`config.mk`:
```
export PLATFORM = asap7
export DESIGN_NAME = i2c_txn_sequencer
export DESIGN_NICKNAME = d
export VERILOG_FILES = /design/src/rtl/i2c_pkg.sv /design/src/rtl/i2c_bit_timer.sv /design/src/rtl/i2c_txn_sequencer.sv
export SDC_FILE = /design/constraint.sdc
export NUM_CORES = 1
export LEC_CHECK = 0
export CORE_ASPECT_RATIO = 0.8
export CORE_MARGIN = 1
export CORE_UTILIZATION = 35
export CORNER = WC
export DETAILED_ROUTE_END_ITERATION = 10
export DONT_BUFFER_PORTS = 1
export RECOVER_POWER = 25
export SYNTH_ARGS = -nofsm -noshare
export SYNTH_HDL_FRONTEND = slang
export SYNTH_SLANG_ARGS = --single-unit
```
`constraint.sdc`:
```
# times in ps, capacitances in fF
create_clock -name clk -period 440 [get_ports clk]
set_input_delay 88 -clock clk [delete_from_list [all_inputs] [get_ports clk]]
set_output_delay 88 -clock clk [all_outputs]
set_load 5 [all_outputs]
```
`src/rtl/i2c_pkg.sv`:
```
// Shared definitions for the I2C transaction sequencer: FSM state encoding,
// quarter-phase constants within one SCL bit, and the byte bit count.
package i2c_pkg;

  typedef enum logic [2:0] {
    ST_IDLE,
    ST_START,
    ST_ADDR,
    ST_ADDR_ACK,
    ST_DATA,
    ST_DATA_ACK,
    ST_STOP
  } state_t;

  // Quarter phases of one SCL bit period
  localparam logic [1:0] PH_Q0 = 2'd0;  // SCL low, SDA may change
  localparam logic [1:0] PH_Q1 = 2'd1;  // SCL released (rising)
  localparam logic [1:0] PH_Q2 = 2'd2;  // SCL high, SDA sampled at end
  localparam logic [1:0] PH_Q3 = 2'd3;  // SCL pulled low (falling)

  localparam int unsigned BIT_COUNT = 8;
  localparam logic [2:0]  LAST_BIT  = 3'(BIT_COUNT - 1);

  // Bit of a byte transmitted MSB first, idx counts bits already sent
  function automatic logic msb_bit(input logic [7:0] b, input logic [2:0] idx);
    return b[3'd7 - idx];
  endfunction

endpackage

```
`src/rtl/i2c_bit_timer.sv`:
```
// Quarter-bit tick generator for the I2C sequencer. Produces a one-cycle
// tick every CLK_DIV clocks and the 2-bit phase of the current quarter.
// With I2C_SEQ_CLK_STRETCH_EN defined, the counter freezes in Q1 while the
// sampled SCL line is still low (slave clock stretching).
module i2c_bit_timer
  import i2c_pkg::*;
#(
  parameter int unsigned CLK_DIV = 250
) (
  input  logic       clk,
  input  logic       rst,
  input  logic       run,
  input  logic       scl_i,
  output logic       tick,
  output logic [1:0] phase
);

  logic [15:0] cnt;
  logic        hold;

`ifdef I2C_SEQ_CLK_STRETCH_EN
  assign hold = run && (phase == PH_Q1) && !scl_i;
`else
  logic stretch_unused;
  assign stretch_unused = scl_i;
  assign hold = 1'b0;
`endif

  assign tick = run && !hold && (cnt == 16'(CLK_DIV - 1));

  // Divider counter and quarter-phase register; parked at zero when idle
  always_ff @(posedge clk or posedge rst) begin
    if (rst) begin
      cnt   <= '0;
      phase <= PH_Q0;
    end else if (!run) begin
      cnt   <= '0;
      phase <= PH_Q0;
    end else if (!hold) begin
      if (tick) begin
        cnt   <= '0;
        phase <= phase + 2'd1;
      end else begin
        cnt <= cnt + 16'd1;
      end
    end
  end

endmodule

```
`src/rtl/i2c_txn_sequencer.sv`:
```
// Two-requester I2C master: round-robin arbitration, then one single-byte
// write or read transaction (START, address, ACK, data, ACK/NACK, STOP).
// Optional macro I2C_SEQ_CLK_STRETCH_EN enables slave clock stretching.
module i2c_txn_sequencer
  import i2c_pkg::*;
#(
  parameter int unsigned CLK_DIV = 250
) (
  input  logic        clk,
  input  logic        rst,
  input  logic [1:0]  req_valid,
  input  logic [13:0] req_addr,
  input  logic [1:0]  req_rw,
  input  logic [15:0] req_wdata,
  output logic [1:0]  grant,
  output logic [1:0]  done,
  output logic        nack,
  output logic [7:0]  rdata,
  output logic        busy,
  output logic        scl_o,
  input  logic        scl_i,
  output logic        sda_oe,
  input  logic        sda_i
);

  state_t     state, state_next;
  logic       tick;
  logic [1:0] phase;
  logic       timer_run;
  logic       bit_end, sample_pt, last_bit, bit_scl;
  logic [2:0] bit_cnt;
  logic [7:0] addr_byte, wdata_byte, rx_shift;
  logic       rw;
  logic       last_served;
  logic       sel;

  assign timer_run = (state != ST_IDLE);
  assign busy      = (state != ST_IDLE);
  assign bit_end   = tick && (phase == PH_Q3);
  assign sample_pt = tick && (phase == PH_Q2);
  assign last_bit  = (bit_cnt == LAST_BIT);
  assign bit_scl   = (phase == PH_Q1) || (phase == PH_Q2);

  i2c_bit_timer #(.CLK_DIV(CLK_DIV)) u_timer (
    .clk   (clk),
    .rst   (rst),
    .run   (timer_run),
    .scl_i (scl_i),
    .tick  (tick),
    .phase (phase)
  );

  // Round-robin pick: with both requesting, favour the one not served last
  always_comb begin
    if (req_valid == 2'b11) sel = ~last_served;
    else                    sel = req_valid[1];
  end

  // FSM state register
  always_ff @(posedge clk or posedge rst) begin
    if (rst) state <= ST_IDLE;
    else     state <= state_next;
  end

  // Next-state logic; every bus state advances at the end of a bit (Q3 tick)
  always_comb begin
    state_next = state;
    unique case (state)
      ST_IDLE:     if (req_valid != '0)       state_next = ST_START;
      ST_START:    if (bit_end)               state_next = ST_ADDR;
      ST_ADDR:     if (bit_end && last_bit)   state_next = ST_ADDR_ACK;
      ST_ADDR_ACK: if (bit_end)               state_next = nack ? ST_STOP : ST_DATA;
      ST_DATA:     if (bit_end && last_bit)   state_next = ST_DATA_ACK;
      ST_DATA_ACK: if (bit_end)               state_next = ST_STOP;
      ST_STOP:     if (bit_end)               state_next = ST_IDLE;
      default:                                state_next = ST_IDLE;
    endcase
  end

  // Bus line drive decoded from state and quarter phase
  always_comb begin
    scl_o  = 1'b1;
    sda_oe = 1'b0;
    unique case (state)
      ST_START: begin
        scl_o  = (phase != PH_Q3);
        sda_oe = (phase != PH_Q0);
      end
      ST_ADDR: begin
        scl_o  = bit_scl;
        sda_oe = ~msb_bit(addr_byte, bit_cnt);
      end
      ST_DATA: begin
        scl_o  = bit_scl;
        sda_oe = !rw && ~msb_bit(wdata_byte, bit_cnt);
      end
      ST_ADDR_ACK, ST_DATA_ACK: begin
        scl_o  = bit_scl;
      end
      ST_STOP: begin
        scl_o  = (phase != PH_Q0);
        sda_oe = (phase != PH_Q3);
      end
      default: begin
        scl_o  = 1'b1;
        sda_oe = 1'b0;
      end
    endcase
  end

  // Transaction latch, bit counter, ACK/read sampling and completion handshake
  always_ff @(posedge clk or posedge rst) begin
    if (rst) begin
      grant       <= '0;
      done        <= '0;
      nack        <= 1'b0;
      rdata       <= '0;
      bit_cnt     <= '0;
      addr_byte   <= '0;
      wdata_byte  <= '0;
      rx_shift    <= '0;
      rw          <= 1'b0;
      last_served <= 1'b1;
    end else begin
      done <= '0;

      if (state == ST_IDLE && state_next == ST_START) begin
        grant      <= sel ? 2'b10 : 2'b01;
        addr_byte  <= {(sel ? req_addr[13:7] : req_addr[6:0]), req_rw[sel]};
        wdata_byte <= sel ? req_wdata[15:8] : req_wdata[7:0];
        rw         <= req_rw[sel];
        nack       <= 1'b0;
        bit_cnt    <= '0;
      end

      if (bit_end && (state == ST_ADDR || state == ST_DATA))
        bit_cnt <= last_bit ? '0 : bit_cnt + 3'd1;

      if (sample_pt) begin
        if (state == ST_ADDR_ACK || (state == ST_DATA_ACK && !rw))
          nack <= sda_i;
        if (state == ST_DATA && rw) begin
          rx_shift <= {rx_shift[6:0], sda_i};
          if (last_bit) rdata <= {rx_shift[6:0], sda_i};
        end
      end

      if (state == ST_STOP && bit_end) begin
        done        <= grant;
        grant       <= '0;
        last_served <= grant[1];
      end
    end
  end

endmodule

```
`asap7_excerpts/config.mk`:
```
# Some lines of asap7/config.mk
# The design's config.mk overrides what is set with ?=.
export DONT_USE_CELLS          = *x1p*_ASAP7* *xp*_ASAP7*
export DONT_USE_CELLS          += SDF* ICG*
export IO_PLACER_H             ?= M4
export IO_PLACER_V             ?= M5
export MIN_ROUTING_LAYER       ?= M2
export MIN_CLK_ROUTING_LAYER   ?= M4
export MAX_ROUTING_LAYER       ?= M7
```
`asap7_excerpts/tech.lef`:
```
# Some lines of asap7/lef/asap7_tech_1x_201209.lef
LAYER M2
  TYPE ROUTING ;
  DIRECTION HORIZONTAL ;
  WIDTH 0.018 ;
  PITCH 0.045 0.036 ;
END M2
LAYER M3
  TYPE ROUTING ;
  DIRECTION VERTICAL ;
  PITCH 0.036 ;
  WIDTH 0.018 ;
END M3
LAYER M4
  TYPE ROUTING ;
  DIRECTION HORIZONTAL ;
  PITCH 0.048 ;
  WIDTH 0.024 ;
END M4
LAYER M5
  TYPE ROUTING ;
  DIRECTION VERTICAL ;
  PITCH 0.048 ;
  WIDTH 0.024 ;
END M5
LAYER M6
  TYPE ROUTING ;
  DIRECTION HORIZONTAL ;
  PITCH 0.064 ;
  WIDTH 0.032 ;
END M6
LAYER M7
  TYPE ROUTING ;
  DIRECTION VERTICAL ;
  PITCH 0.064 ;
  WIDTH 0.032 ;
  TYPE ROUTING ;
  DIRECTION VERTICAL ;
END M7
# Some lines of asap7/lef/asap7sc7p5t_28_R_1x_220121a.lef
SITE asap7sc7p5t
  CLASS CORE ;
  SIZE 0.054 BY 0.270 ;
END asap7sc7p5t
```
`asap7_excerpts/setRC.tcl`:
```
# Some lines of asap7/setRC.tcl
# kohm/um and fF/um, for estimates until the routed wires are extracted.
set_layer_rc -layer M2 -resistance 4.62311E-02 -capacitance 1.84542E-01
set_layer_rc -layer M3 -resistance 3.63251E-02 -capacitance 1.53955E-01
set_layer_rc -layer M4 -resistance 2.03083E-02 -capacitance 1.89434E-01
set_layer_rc -layer M5 -resistance 1.93005E-02 -capacitance 1.71593E-01
set_layer_rc -layer M6 -resistance 1.18619E-02 -capacitance 1.76146E-01
set_layer_rc -layer M7 -resistance 1.25311E-02 -capacitance 1.47030E-01
set_wire_rc -signal -resistance 3.23151E-02 -capacitance 1.73323E-01
set_wire_rc -clock -resistance 5.13971E-02 -capacitance 1.44549E-01
```
`asap7_excerpts/cells.lib`:
```
/* An excerpt, not the whole library; the values are those that the flow read. Cells: for some kinds
   of gate, the type with the most total area after synthesis (run 1). It also covers part of the
   worst setup path after layout (run 1). Some of that path's arcs have their delay table, in full.
   Where several tables fit an arc's edges, the slowest sets its delay; tables that set no delay on
   this path are left out. All files have the units and conditions of the first. Everything else is
   left out. */
/* asap7/lib/NLDM/asap7sc7p5t_AO_RVT_SS_nldm_211120.lib.gz */
library (asap7sc7p5t_AO_RVT_SS_nldm_211120) {
  delay_model : table_lookup;
  capacitive_load_unit (1,ff);
  leakage_power_unit : "1pW";
  time_unit : "1ps";
  voltage_unit : "1V";
  nom_temperature : 100;
  nom_voltage : 0.63;
  operating_conditions (PVT_0P63V_100C) {
    process : 1;
    temperature : 100;
    voltage : 0.63;
  }
  lu_table_template (delay_template_7x7_x1) {
    variable_1 : input_net_transition;
    variable_2 : total_output_net_capacitance;
  }
  cell (AO21x1_ASAP7_75t_R) {
    area : 0.08748;
    pin (Y) {
      direction : output;
      function : "(A1 * A2) + (B)";
      timing () {
        related_pin : "B";
        timing_sense : positive_unate;
        timing_type : combinational;
        when : "(!A1 * A2)";
        cell_fall (delay_template_7x7_x1) {
          index_1 ("5, 10, 20, 40, 80, 160, 320");
          index_2 ("0.72, 1.44, 2.88, 5.76, 11.52, 23.04, 46.08");
          values ( \
            "31.2939, 35.9284, 43.8623, 58.3496, 86.4216, 142.189, 253.517", \
            "32.5565, 37.1781, 45.1118, 59.6041, 87.6796, 143.442, 254.774", \
            "34.9007, 39.5338, 47.4676, 61.9615, 90.0488, 145.816, 257.153", \
            "39.6074, 44.2429, 52.202, 66.7101, 94.7986, 150.574, 261.908", \
            "46.4002, 51.3717, 59.6695, 74.382, 102.516, 158.295, 269.628", \
            "56.1711, 61.4026, 69.9784, 84.9869, 113.421, 169.265, 280.581", \
            "69.7435, 75.4813, 84.6152, 100.108, 128.731, 184.926, 296.471" \
          );
        }
      }
    }
    pin (A1) {
      direction : input;
      capacitance : 0.514506;
    }
    pin (A2) {
      direction : input;
      capacitance : 0.528252;
    }
    pin (B) {
      direction : input;
      capacitance : 0.529141;
    }
  }
}
/* asap7/lib/NLDM/asap7sc7p5t_OA_RVT_SS_nldm_211120.lib.gz */
library (asap7sc7p5t_OA_RVT_SS_nldm_211120) {
  cell (OA21x2_ASAP7_75t_R) {
    area : 0.10206;
    leakage_power () {
      value : 2495.68;
    }
    pin (Y) {
      direction : output;
      function : "(A1 * B) + (A2 * B)";
    }
    pin (A1) {
      direction : input;
      capacitance : 0.513005;
    }
    pin (A2) {
      direction : input;
      capacitance : 0.542924;
    }
    pin (B) {
      direction : input;
      capacitance : 0.531608;
    }
  }
}
/* asap7/lib/NLDM/asap7sc7p5t_SEQ_RVT_SS_nldm_220123.lib */
library (asap7sc7p5t_SEQ_RVT_SS_nldm_220123) {
  cell (DFFASRHQNx1_ASAP7_75t_R) {
    area : 0.37908;
    leakage_power () {
      value : 4004.39;
    }
    pin (QN) {
      direction : output;
      function : "IQN";
    }
    pin (CLK) {
      direction : input;
      capacitance : 0.433982;
    }
    pin (D) {
      direction : input;
      capacitance : 0.527811;
    }
    pin (RESETN) {
      direction : input;
      capacitance : 0.704025;
    }
    pin (SETN) {
      direction : input;
      capacitance : 1.02641;
    }
    ff (IQN,IQNN) {
      clear : "!SETN";
      clocked_on : "CLK";
      next_state : "!D";
      preset : "!RESETN";
    }
  }
}
/* asap7/lib/NLDM/asap7sc7p5t_SIMPLE_RVT_SS_nldm_211120.lib.gz */
library (asap7sc7p5t_SIMPLE_RVT_SS_nldm_211120) {
  lu_table_template (delay_template_7x7_x1) {
    variable_1 : input_net_transition;
    variable_2 : total_output_net_capacitance;
  }
  cell (AND2x2_ASAP7_75t_R) {
    area : 0.08748;
    leakage_power () {
      value : 2258.46;
    }
    pin (Y) {
      direction : output;
      function : "(A * B)";
    }
    pin (A) {
      direction : input;
      capacitance : 0.447496;
    }
    pin (B) {
      direction : input;
      capacitance : 0.490388;
    }
  }
  cell (AND5x1_ASAP7_75t_R) {
    area : 0.11664;
    pin (Y) {
      direction : output;
      function : "(A * B * C * D * E)";
      timing () {
        related_pin : "E";
        timing_sense : positive_unate;
        timing_type : combinational;
        cell_fall (delay_template_7x7_x1) {
          index_1 ("5, 10, 20, 40, 80, 160, 320");
          index_2 ("5.76, 11.52, 23.04, 46.08, 92.16, 184.32, 368.64");
          values ( \
            "59.0648, 87.3667, 143.361, 254.913, 477.758, 923.117, 1813.26", \
            "60.9127, 89.2043, 145.199, 256.753, 479.598, 924.957, 1815.09", \
            "64.2573, 92.5455, 148.555, 260.11, 482.956, 928.192, 1818.46", \
            "71.6681, 99.9567, 155.967, 267.554, 490.373, 935.61, 1825.87", \
            "84.4252, 112.845, 168.8, 280.406, 503.154, 948.455, 1838.71", \
            "103.256, 131.67, 187.692, 299.194, 521.976, 967.278, 1857.54", \
            "128.181, 156.694, 212.727, 324.497, 547.275, 992.502, 1882.74" \
          );
        }
      }
    }
    pin (A) {
      direction : input;
      capacitance : 0.481024;
    }
    pin (B) {
      direction : input;
      capacitance : 0.433086;
    }
    pin (C) {
      direction : input;
      capacitance : 0.431762;
    }
    pin (D) {
      direction : input;
      capacitance : 0.431474;
    }
    pin (E) {
      direction : input;
      capacitance : 0.469494;
    }
  }
  cell (NAND2x1_ASAP7_75t_R) {
    area : 0.08748;
    leakage_power () {
      value : 1019.9;
    }
    pin (Y) {
      direction : output;
      function : "(!A) + (!B)";
    }
    pin (A) {
      direction : input;
      capacitance : 0.924899;
    }
    pin (B) {
      direction : input;
      capacitance : 0.924444;
    }
  }
  cell (OR3x1_ASAP7_75t_R) {
    area : 0.08748;
    pin (Y) {
      direction : output;
      function : "(A) + (B) + (C)";
      timing () {
        related_pin : "A";
        timing_sense : positive_unate;
        timing_type : combinational;
        cell_fall (delay_template_7x7_x1) {
          index_1 ("5, 10, 20, 40, 80, 160, 320");
          index_2 ("0.72, 1.44, 2.88, 5.76, 11.52, 23.04, 46.08");
          values ( \
            "40.2782, 45.7847, 54.8203, 70.3233, 98.9317, 154.837, 266.233", \
            "41.0128, 46.5391, 55.5728, 71.062, 99.6926, 155.596, 266.997", \
            "43.2267, 48.7517, 57.772, 73.2835, 101.901, 157.831, 269.216", \
            "48.7704, 54.2611, 63.2867, 78.7947, 107.433, 163.352, 274.741", \
            "58.1873, 64.1409, 73.3708, 89.0467, 117.685, 173.83, 285.179", \
            "71.2779, 77.2032, 86.6937, 102.781, 132.016, 187.896, 299.295", \
            "89.822, 96.1613, 106.068, 122.492, 151.865, 208.502, 320.693" \
          );
        }
      }
    }
    pin (A) {
      direction : input;
      capacitance : 0.549179;
    }
    pin (B) {
      direction : input;
      capacitance : 0.510903;
    }
    pin (C) {
      direction : input;
      capacitance : 0.511424;
    }
  }
}
```
==> The excerpt's cells in the synthesized netlist (run 1) <==
{ "synth_cells_by_type": {"columns": ["cell", "count", "total_area_um2"], "rows": [
  ["DFFASRHQNx1", 61, 23.124],
  ["AND2x2", 45, 3.937],
  ["NAND2x1", 39, 3.412],
  ["OA21x2", 24, 2.449],
  ["OR3x1", 26, 2.274],
  ["AO21x1", 20, 1.750],
  ["AND5x1", 1, 0.117],
  ["other types (24)", 145, 13.428],
  ["total", 361, 50.491]
]} }

==> Cell delays on the worst setup path of the routed design (run 1) <==
Loads are pin plus wire capacitance. Wire resistance can move a delay away from a plain table lookup.
{ "layout_path_start": {"kind": "reg-to-output", "launch_clk_at_ps": 91.4} }
{ "layout_path_arcs": {"columns": ["cell", "arc", "edge_in_out", "wire_delay_in_ps", "input_slew_ps", "load_fF", "cell_delay_ps"], "rows": [
  ["DFFASRHQNx1", "CLK -> QN", "rise -> fall", 0.0, 33.8, 3.45, 118.1],
  ["AND2x2", "A -> Y", "fall -> fall", 0.2, 66.5, 0.58, 47.4],
  ["AO21x1", "B -> Y", "fall -> fall", 0.0, 13.1, 0.93, 34.6],
  ["OR3x1", "A -> Y", "fall -> fall", 0.1, 17.9, 0.69, 42.5],
  ["AND5x1", "E -> Y", "fall -> fall", 0.1, 19.4, 0.50, 38.2],
  ["AO221x2", "A1 -> Y", "fall -> fall", 0.0, 11.9, 5.43, 70.6]
]} }
{ "layout_capture": {"arrival_ps": 444.5, "required_time_ps": 352.0, "slack_ps": -92.5} }

==> flow_summary.ini, run 1 <==
[status]
status = complete, but fails checks
violations = slew limit, setup timing

[global_route]
grt-ovfl-total = 0
grt_pass1_vias = 3413
grt_usage_pct = 6.262
grt_pass1_wl_um = 1586
grt_max_degree = 40

[final_layout]
area_growth_pct = 20.82
drive_gt1_share_pct = 37.31
fillCellCount = 735
final_area_um2 = 61.00
antenna_cells = 0
fin_nets = 502

[clocking]
h-tree-depth = 3
root_buffer = BUFx4
cts.sinks = 61
clk_latency_ps = 93
cts_tree = done
clkTransAtPathRegs_ps = 34
cts_inserted_buffers = 9
cts_max_path_buffers = 2

[route]
via_count = 3552
first_iter_violations = 84
drc = 0
ant_nets = 0
wl_um = 972
wire_per_inst_um = 1.777
drt_first_pass_iters = 4
vias_per_cell = 6.494

[flow_run]
cap_violations = 0

[setup_path]
worst_ep_required_time_ps = 352
cp.buffers_inverters = 0
path_class = reg -> out
worstPathArrival_ps = 444
crit_family = simple AND/OR/NAND/NOR gates
startpoint_type = flop
cp_slowest_cell = DFFASRHQNx1
crit_fanout = 5
slowest_delay_ps = 118
crit_path_end_kind = output port
path_cells = AND2x2, AO21x1, OR3x1, AND5x1, AO221x2

[die]
start_util_pct = 35.80
dieArea_um2 = 196.6
io_pins = 54
coreArea_um2 = 141.0
rows = 39
die_w_um = 15.43
die_h_um = 12.74

[hold_path]
hold_path.class = in -> reg

[sta]
finalCritPeriodShare_pct = 121.0
layout_setup_ws_ps = -92.48
period_minus_slack_ps = 532.5
final_max_slew_viol_count = 40
worst_pin_slew_ps = 542.6
max_freq_ghz = 1.878
hold_violations = 0
rsz0062_at_grt = true
slew_headroom_pct = -69.56
finClkSkew_ps = 6.411
setup_violations = 21

[synth]
synth_ff_type = DFFASRHQNx1
synthCells = 361
synth-async-reset-ratio_pct = 100.0
synth_cell_types = 31
netlist_area_um2 = 50.49
yosys.area.top_type = DFFASRHQNx1
synthTopCellsByArea = DFFASRHQNx1, AND2x2, NAND2x1, OA21x2, OR3x1
syn_area_per_cell_um2 = 0.1399
synth-seq-area-share_pct = 45.80
synth-seq-cells = 61
synth_top_area_share_pct = 45.80
yosys_warnings = 1

[placement]
io_buffers = 0
place_area_um2 = 58.25
dp_hpwl_um = 731.8
place.gp.congestion = 0.5330

[power]
power.leakage_uw = 0.6783
fin_total_pwr_uw = 309.5
ir_worst_vdd_uv = 1536
p_per_area_nw_per_um2 = 5074
==> placed cells by master, fill, tap and decap left out, types with 3 or more instances in the layout <==
master | netlist | routed
OAI21x1 | 8 | 8
AND2x2 | 45 | 33
OA211x2 | 10 | 10
OR5x1 | 3 | 3
BUFx3 | 0 | 9
AO21x1 | 20 | 20
INVx1 | 33 | 32
BUFx2 | 18 | 33
OA21x2 | 24 | 24
OR4x2 | 5 | 6
DFFASRHQNx1 | 61 | 61
BUFx4 | 0 | 9
NOR3x1 | 3 | 3
AND3x1 | 14 | 13
OR4x1 | 5 | 4
NOR2x1 | 6 | 6
BUFx6f | 1 | 9
NAND2x1 | 39 | 39
XOR2x2 | 4 | 4
OR3x1 | 26 | 25
AND2x4 | 0 | 12
INVx3 | 0 | 3
OR2x2 | 7 | 7
TIEHIx1 | 1 | 61
AOI21x1 | 16 | 16
==> area by class of cell <==
class / instances / area (um2) / area share, %
Multi-Input combinational cell: 247 / 25.28 / 41.44
Sequential cell: 61 / 23.12 / 37.91
Timing Repair Buffer: 51 / 4.505 / 7.385
Tie cell: 61 / 2.668 / 4.374
Tap cell: 78 / 2.274 / 3.728
Inverter: 33 / 1.473 / 2.414
Clock buffer: 10 / 1.123 / 1.840
Clock inverter: 6 / 0.5540 / 0.9082
==> where the power goes <==
group,switching [uW],internal (uW)
clock,52.2,42.3
sequential,12.9,116
combinational,39.9,45.1
total,105,204
==> registers in the layout, summed over array words and instances (netlist names) <==
name           cells
nack               1
rx_shift           7
done               2
rdata              8
u_timer.phase      2
wdata_byte         8
u_timer.cnt       16
state              3
bit_cnt            3
grant              2
addr_byte          8
last_served        1
==> through the flow <==
step	setup WS (ps)	instances	util (%)	setup TNS, ps	hold slack (ps)
4_1_cts	-98.59	544	43.09	-334.0	4.960
3_5_place_dp	-15.26	523	41.30	-174.0	84.01
6_report	-92.48	547	43.26	-314.0	29.28
5_1_grt	-108.3	547	43.26	-603.6	19.87
2_1_floorplan	-26.44	421	-	-182.8	82.04
3_3_place_gp	-11.57	523	41.30	-104.6	83.44
==> cells in the mapped netlist, types with 4 or more instances <==
cell          n
DFFASRHQNx1  61
AND2x2       45
NAND2x1      39
INVx1        33
OR3x1        26
OA21x2       24
AO21x1       20
BUFx2        18
AOI21x1      16
AND3x1       14
OA211x2      10
OAI21x1       8
OR2x2         7
NOR2x1        6
OR4x1         5
OR4x2         5
XOR2x2        4
==> cells by family after synthesis <==
group                     synth area share (%)
and+or+nand+nor                          29.34
AOI/OAI and AO/OA                        17.44
DFF                                      45.80
buffers and inverters                    5.746
xor gates and xnor gates                 1.588
other                                  0.08663
==> what timing repair did <==
item                                   4_1_cts  5_1_grt
endpoints found under the hold margin        3        0
hold buffers                                 1        0
pin swaps                                   15        6
setup endpoints to repair                   28       34
gates cloned                                 0        0
gates resized for setup                     15        3
setup buffers                                4        3
==> final timing paths <==
kind | from | to | slack [ps] | cells after the start
max | bit_cnt[0] | sda_oe | -92 | 5
min | sda_i | nack | 29 | 2
max reg2reg | u_timer.cnt[4] | u_timer.cnt[15] | -21 | 6
min reg2reg | grant[1] | done[1] | 83 | 1
max in group asynchronous | rst | u_timer.cnt[7] | 103 | 2
min in group asynchronous | rst | rdata[1] | 115 | 1
==> layer usage <==
metal / vias up / GRT usage (%) / wire, um
M1: 1357 / - / -
M2: 1977 / 14.29 / 412
M3: 184 / 11.69 / 443
M4: 34 / 2.410 / 75
M5: 0 / 2.536 / 40
M6: 0 / 0 / 0
M7: - / 0 / 0
Note: power is estimated with default switching activity, not from simulation.
==> run 2: changes to the inputs <==
--- a/config.mk
+++ b/config.mk
@@ -6,12 +6,10 @@
 export NUM_CORES = 1
 export LEC_CHECK = 0
 export CORE_ASPECT_RATIO = 0.8
-export CORE_MARGIN = 1
 export CORE_UTILIZATION = 35
 export CORNER = WC
 export DETAILED_ROUTE_END_ITERATION = 10
 export DONT_BUFFER_PORTS = 1
-export RECOVER_POWER = 25
 export SYNTH_ARGS = -nofsm -noshare
 export SYNTH_HDL_FRONTEND = slang
 export SYNTH_SLANG_ARGS = --single-unit
==> run 2 against run 1 <==
Compared with the run above:
- combinational power about the same
- the run ends with setup timing unresolved
- critical path depth unchanged
- routed wire length unchanged
- final area about the same
- register-to-register slack about the same
- global-route usage unchanged
- first-iteration DRC count unchanged
- critical path type unchanged
- flip-flop and latch count unchanged
- sequential share of layout area about the same
- sequential power about the same
- non-clock buffer count unchanged
==> flow_summary.ini, run 2 (synthesized netlist as in run 1, its figures left out) <==
[global_route]
grt_max_degree = 40
grt_usage_pct = 6.262
grt_pass1_wl_um = 1586
grt-ovfl-total = 0
grt_pass1_vias = 3413

[power]
p_int_uw = 203.8
ir_worst_vdd_uv = 1536
power_switching_uw = 105.0
p_per_area_nw_per_um2 = 5070
switching_share_pct = 33.92
pwr-share-seq_pct = 41.8
power.leakage_uw = 0.6790
pwr-share-clk_pct = 30.5
comb_power_share_pct = 27.7

[sta]
finClkSkew_ps = 6.411
max_freq_ghz = 1.878
hold_violations = 0
layout_setup_ws_ps = -92.48
period_minus_slack_ps = 532.5
worst_pin_slew_ps = 192.0
finalCritPeriodShare_pct = 121.0
rsz0062_at_grt = true
setup_violations = 21
final_max_slew_viol_count = 0
slew_headroom_pct = 40.01

[status]
violations = setup timing
status = complete, but fails checks

[clocking]
cts_max_path_buffers = 2
clkTransAtPathRegs_ps = 36
cts.sinks = 61
h-tree-depth = 3
cts_inserted_buffers = 9
cts_tree = done
root_buffer = BUFx4
clk_latency_ps = 93

[final_layout]
top_register = u_timer.cnt
final_area_um2 = 61.03
largest_reg_flops = 16
fin_nets = 502
drive_gt1_share_pct = 37.53
final_cell_mix = DFFASRHQNx1, TIEHIx1, NAND2x1
area_growth_pct = 20.88
antenna_cells = 0
fillCellCount = 736

[setup_path]
rrSetupSlack_ps = -21
crit_path_end_kind = output port
path_class = reg -> out
reg2reg_to = u_timer.cnt[15]
startpoint_type = flop
worstPathArrival_ps = 444
worst_ep_required_time_ps = 352
crit_fanout = 5
regToRegStartpoint = u_timer.cnt[4]
r2r_cells = 6

[placement]
dp_hpwl_um = 731.8
place.gp.congestion = 0.5330
dp_slack_ps = -15.26
place_area_um2 = 58.25
io_buffers = 0

[route]
ant_nets = 0
first_iter_violations = 84
wl_um = 972
wire_per_inst_um = 1.777
vias_per_cell = 6.494
drt_first_pass_iters = 4
via_count = 3552
drc = 0

[die]
rows = 39
start_util_pct = 35.80
coreArea_um2 = 141.0
io_pins = 54
die_h_um = 12.74
dieArea_um2 = 196.6
die_w_um = 15.43

[hold_path]
hold_path.class = in -> async

[flow_run]
cap_violations = 0
[run 2: power groups by stage]
stage               Clock [uW]  Combinational (uW)  Sequential [uW]
floorplan                    0                68.7              132
global placement             0                82.8              132
detailed placement           0                83.8              132
CTS                       96.5                85.0              129
global route               101                90.6              131
finish                    94.5                85.6              129
[run 2: layout make-up]
| class | instances | area, um2 | area share (%) |
|---|---|---|---|
| Tap cell | 78 | 2.274 | 3.727 |
| Timing Repair Buffer | 51 | 4.505 | 7.382 |
| Sequential cell | 61 | 23.12 | 37.89 |
| Tie cell | 61 | 2.668 | 4.372 |
| Multi-Input combinational cell | 247 | 25.28 | 41.42 |
| Clock inverter | 6 | 0.5540 | 0.9078 |
| Inverter | 33 | 1.502 | 2.461 |
| Clock buffer | 10 | 1.123 | 1.839 |
[run 2: worst max-delay path, cell delays in order (launching register included)]
cell	delay [ps]
DFFASRHQNx1	118
AND2x2	47
AO21x1	35
OR3x1	42
AND5x1	38
AO221x2	71
[run 2: what timing repair did]
| action | CTS | global route |
|---|---|---|
| setup endpoints to repair | 28 | 34 |
| pin swaps | 15 | 6 |
| gates resized for setup | 15 | 3 |
| hold endpoints to repair | 3 | 0 |
| hold buffers | 1 | 0 |
| setup buffers | 4 | 3 |
[run 2: metal layers]
layer  share of wire, %  global-route usage [%]  vias up  wire length [um]
M2                   42                   14.29     1977               412
M4                  7.7                   2.410       34                75
M3                   46                   11.69      184               443
M7                    0                       0        -                 0
M5                  4.1                   2.536        0                40
M6                    0                       0        0                 0
M1                    -                       -     1357                 -
[run 2: metrics by stage]
| stage | instances | hold slack, ps | power [uW] | setup TNS [ps] | util, % |
|---|---|---|---|---|---|
| after global placement | 523 | 83.44 | 214.5 | -104.6 | 41.30 |
| after global routing | 547 | 2.770 | 322.2 | -603.6 | 43.28 |
| after CTS | 544 | 4.960 | 310.9 | -334.0 | 43.09 |
| final | 547 | 4.451 | 309.4 | -314.0 | 43.28 |
| after detailed placement | 523 | 84.01 | 215.7 | -174.0 | 41.30 |
| after floorplan | 421 | 82.04 | 201.2 | -182.8 | - |
[run 2: how the worst max path moves through the flow]
stage	from	end	slack [ps]	cells after the start
2_1_floorplan	u_timer.cnt[4]	grant[0]	-26	6
3_3_place_gp	u_timer.cnt[7]	u_timer.cnt[15]	-12	6
3_5_place_dp	u_timer.cnt[7]	u_timer.cnt[15]	-15	6
4_1_cts	bit_cnt[0]	sda_oe	-99	5
5_1_grt	bit_cnt[0]	sda_oe	-108	5
6_report	bit_cnt[0]	sda_oe	-92	5
==> run 3: changes to the inputs <==
--- a/config.mk
+++ b/config.mk
@@ -12,4 +12,6 @@
 export DONT_BUFFER_PORTS = 1
 export SYNTH_ARGS = -nofsm -noshare
 export SYNTH_HDL_FRONTEND = slang
+export SYNTH_HIERARCHICAL = 1
+export SYNTH_MINIMUM_KEEP_SIZE = 0
 export SYNTH_SLANG_ARGS = --single-unit
==> run 3 against run 2 <==
Compared with the run above:
- the flow still finishes with violations (setup timing)
- clock power is 4.7% lower
- via count is 1.1% higher
- utilization is 0.38 points higher
- register-to-register slack worse by 86 ps
- final area is 0.88% higher
- critical endpoint unchanged
- synthesized cell count is 0.83% lower
- sequential share of layout area is 0.33 points lower
- routed wire length is 0.10% lower
- combinational power is 6.4% lower
==> flow_summary.ini, run 3 <==
[setup_path]
r2r_cells = 9
reg2reg_to = last_served
regToRegStartpoint = u_timer/cnt[6]
crit_path_end_kind = output port
worstPathArrival_ps = 465
crit_fanout = 6
worst_ep_required_time_ps = 352
startpoint_type = flop
rrSetupSlack_ps = -107
path_class = reg -> out

[die]
start_util_pct = 35.90
die_h_um = 12.76
rows = 39
io_pins = 54
die_w_um = 15.45
coreArea_um2 = 141.0
dieArea_um2 = 197.0

[route]
first_iter_violations = 96
drc = 0
ant_nets = 0
via_count = 3591
vias_per_cell = 6.390
wire_per_inst_um = 1.728
wl_um = 971
drt_first_pass_iters = 4

[placement]
place.gp.congestion = 0.5356
dp_hpwl_um = 723.2
place_area_um2 = 57.77
io_buffers = 0
dpl.cell_count = 530

[global_route]
grt_pass1_wl_um = 1608
grt_max_degree = 32
grt_usage_pct = 6.316
grt_pass1_vias = 3430
grt-ovfl-total = 0

[final_layout]
fin_nets = 517
area_growth_pct = 21.63
fin_cells = 562
top_register = u_timer/cnt
final_util_pct = 43.66
final_area_um2 = 61.57
final_cell_mix = DFFASRHQNx1, TIEHIx1, INVx1
largest_reg_flops = 16
antenna_cells = 0
drive_gt1_share_pct = 34.92

[synth]
synth-async-reset-ratio_pct = 100.0
yosysMostFrequentCell = DFFASRHQNx1
netlist_area_um2 = 50.62
yosys.area.top_type = DFFASRHQNx1
synth_common_cells = DFFASRHQNx1, INVx1, NAND2x1
synthTopCellsByArea = DFFASRHQNx1, NAND2x1, AOI21x1, OA211x2, INVx1
synth-seq-area-share_pct = 45.68
synth_cell_types = 43
syn_area_per_cell_um2 = 0.1414
synth_ff_type = DFFASRHQNx1
synth_top_area_share_pct = 45.68
synth-seq-cells = 61
synthCells = 358
yosys_warnings = 33

[clocking]
h-tree-depth = 3
root_buffer = BUFx4
cts_inserted_buffers = 9
clkTransAtPathRegs_ps = 33
cts_max_path_buffers = 2
cts_tree = done
cts.sinks = 61
clk_latency_ps = 91

[sta]
setup_violations = 29
max_freq_ghz = 1.809
slew_headroom_pct = 24.48
period_minus_slack_ps = 552.8
finClkSkew_ps = 5.789
final_max_slew_viol_count = 0
finalCritPeriodShare_pct = 125.6
worst_pin_slew_ps = 241.7
hold_violations = 0
layout_setup_ws_ps = -112.8
rsz0062_at_grt = true

[power]
p_per_area_nw_per_um2 = 4856
ir_worst_vdd_uv = 1748
power.leakage_uw = 0.7049
fin_total_pwr_uw = 299.0

[hold_path]
hold_path.class = in -> async

[status]
status = complete, but fails checks
violations = setup timing

[flow_run]
cap_violations = 0
-- run 3: cell families (layout without fill, tap and decap cells) --
family / after synthesis / count (layout) / synth area share, %
AO/OA/AOI/OAI: 94 / 94 / 20.56
XOR/XNOR: 3 / 3 / 0.9505
buffers and inverters: 73 / 140 / 9.015
flip-flops: 61 / 61 / 45.68
other: 2 / 61 / 0.1728
AND/OR/NAND/NOR: 125 / 125 / 23.62
-- run 3: per-layer routing --
metal / routed length [um] / GRT usage, %
M6: 0 / 0
M5: 29 / 1.907
M2: 407 / 14.84
M7: 0 / 0
M3: 436 / 11.24
M4: 98 / 3.263
-- run 3: what timing repair did --
action | in CTS | in global routing
endpoints found under the setup margin | 29 | 29
gates resized for setup | 26 | 8
setup buffers | 8 | 6
gates cloned | 2 | 0
endpoints found under the hold margin | 14 | 0
hold buffers | 2 | 0
pin swaps | 9 | 4
-- run 3: where the power goes --
part,switching [uW],internal (uW)
Sequential,12.8,116
Clock,49.4,40.7
Combinational,38.3,41.3
Total,100,198
-- run 3: worst max path at each step --
stage / start / slack [ps] / cells past startpoint / to
floorplan: u_timer/cnt[5] / -158 / 9 / last_served
CTS: bit_cnt[0] / -114 / 6 / sda_oe
global route: bit_cnt[0] / -128 / 6 / sda_oe
global placement: u_timer/cnt[6] / -101 / 9 / done[1]
detailed placement: u_timer/cnt[7] / -104 / 9 / done[0]
finish: bit_cnt[0] / -113 / 6 / sda_oe
-- run 3: worst max-delay path, cell delays in order (launching register included) --
cell         delay [ps]
DFFASRHQNx1         111
BUFx6f               44
AND2x4               29
AO21x1               34
OR3x1                43
AND5x1               39
AO221x2              70
-- run 3: layout make-up --
type / instances / area [um2]
fill: 756 / 79.45
multi-input combinational: 222 / 23.27
sequential: 61 / 23.12
timing repair buffer: 66 / 5.949
inverter: 58 / 2.697
tie: 61 / 2.668
tap: 78 / 2.274
clock buffer: 11 / 1.166
clock inverter: 5 / 0.4228
-- run 3: stage by stage --
step | hold WS (ps) | setup TNS, ps | setup slack [ps]
CTS | 7.964 | -2377 | -114.3
detailed placement | 84.59 | -2310 | -103.9
finish | 11.42 | -2546 | -112.8
floorplan | 78.62 | -3029 | -158.1
global placement | 83.04 | -2242 | -100.7
global route | 3.600 | -2881 | -127.7
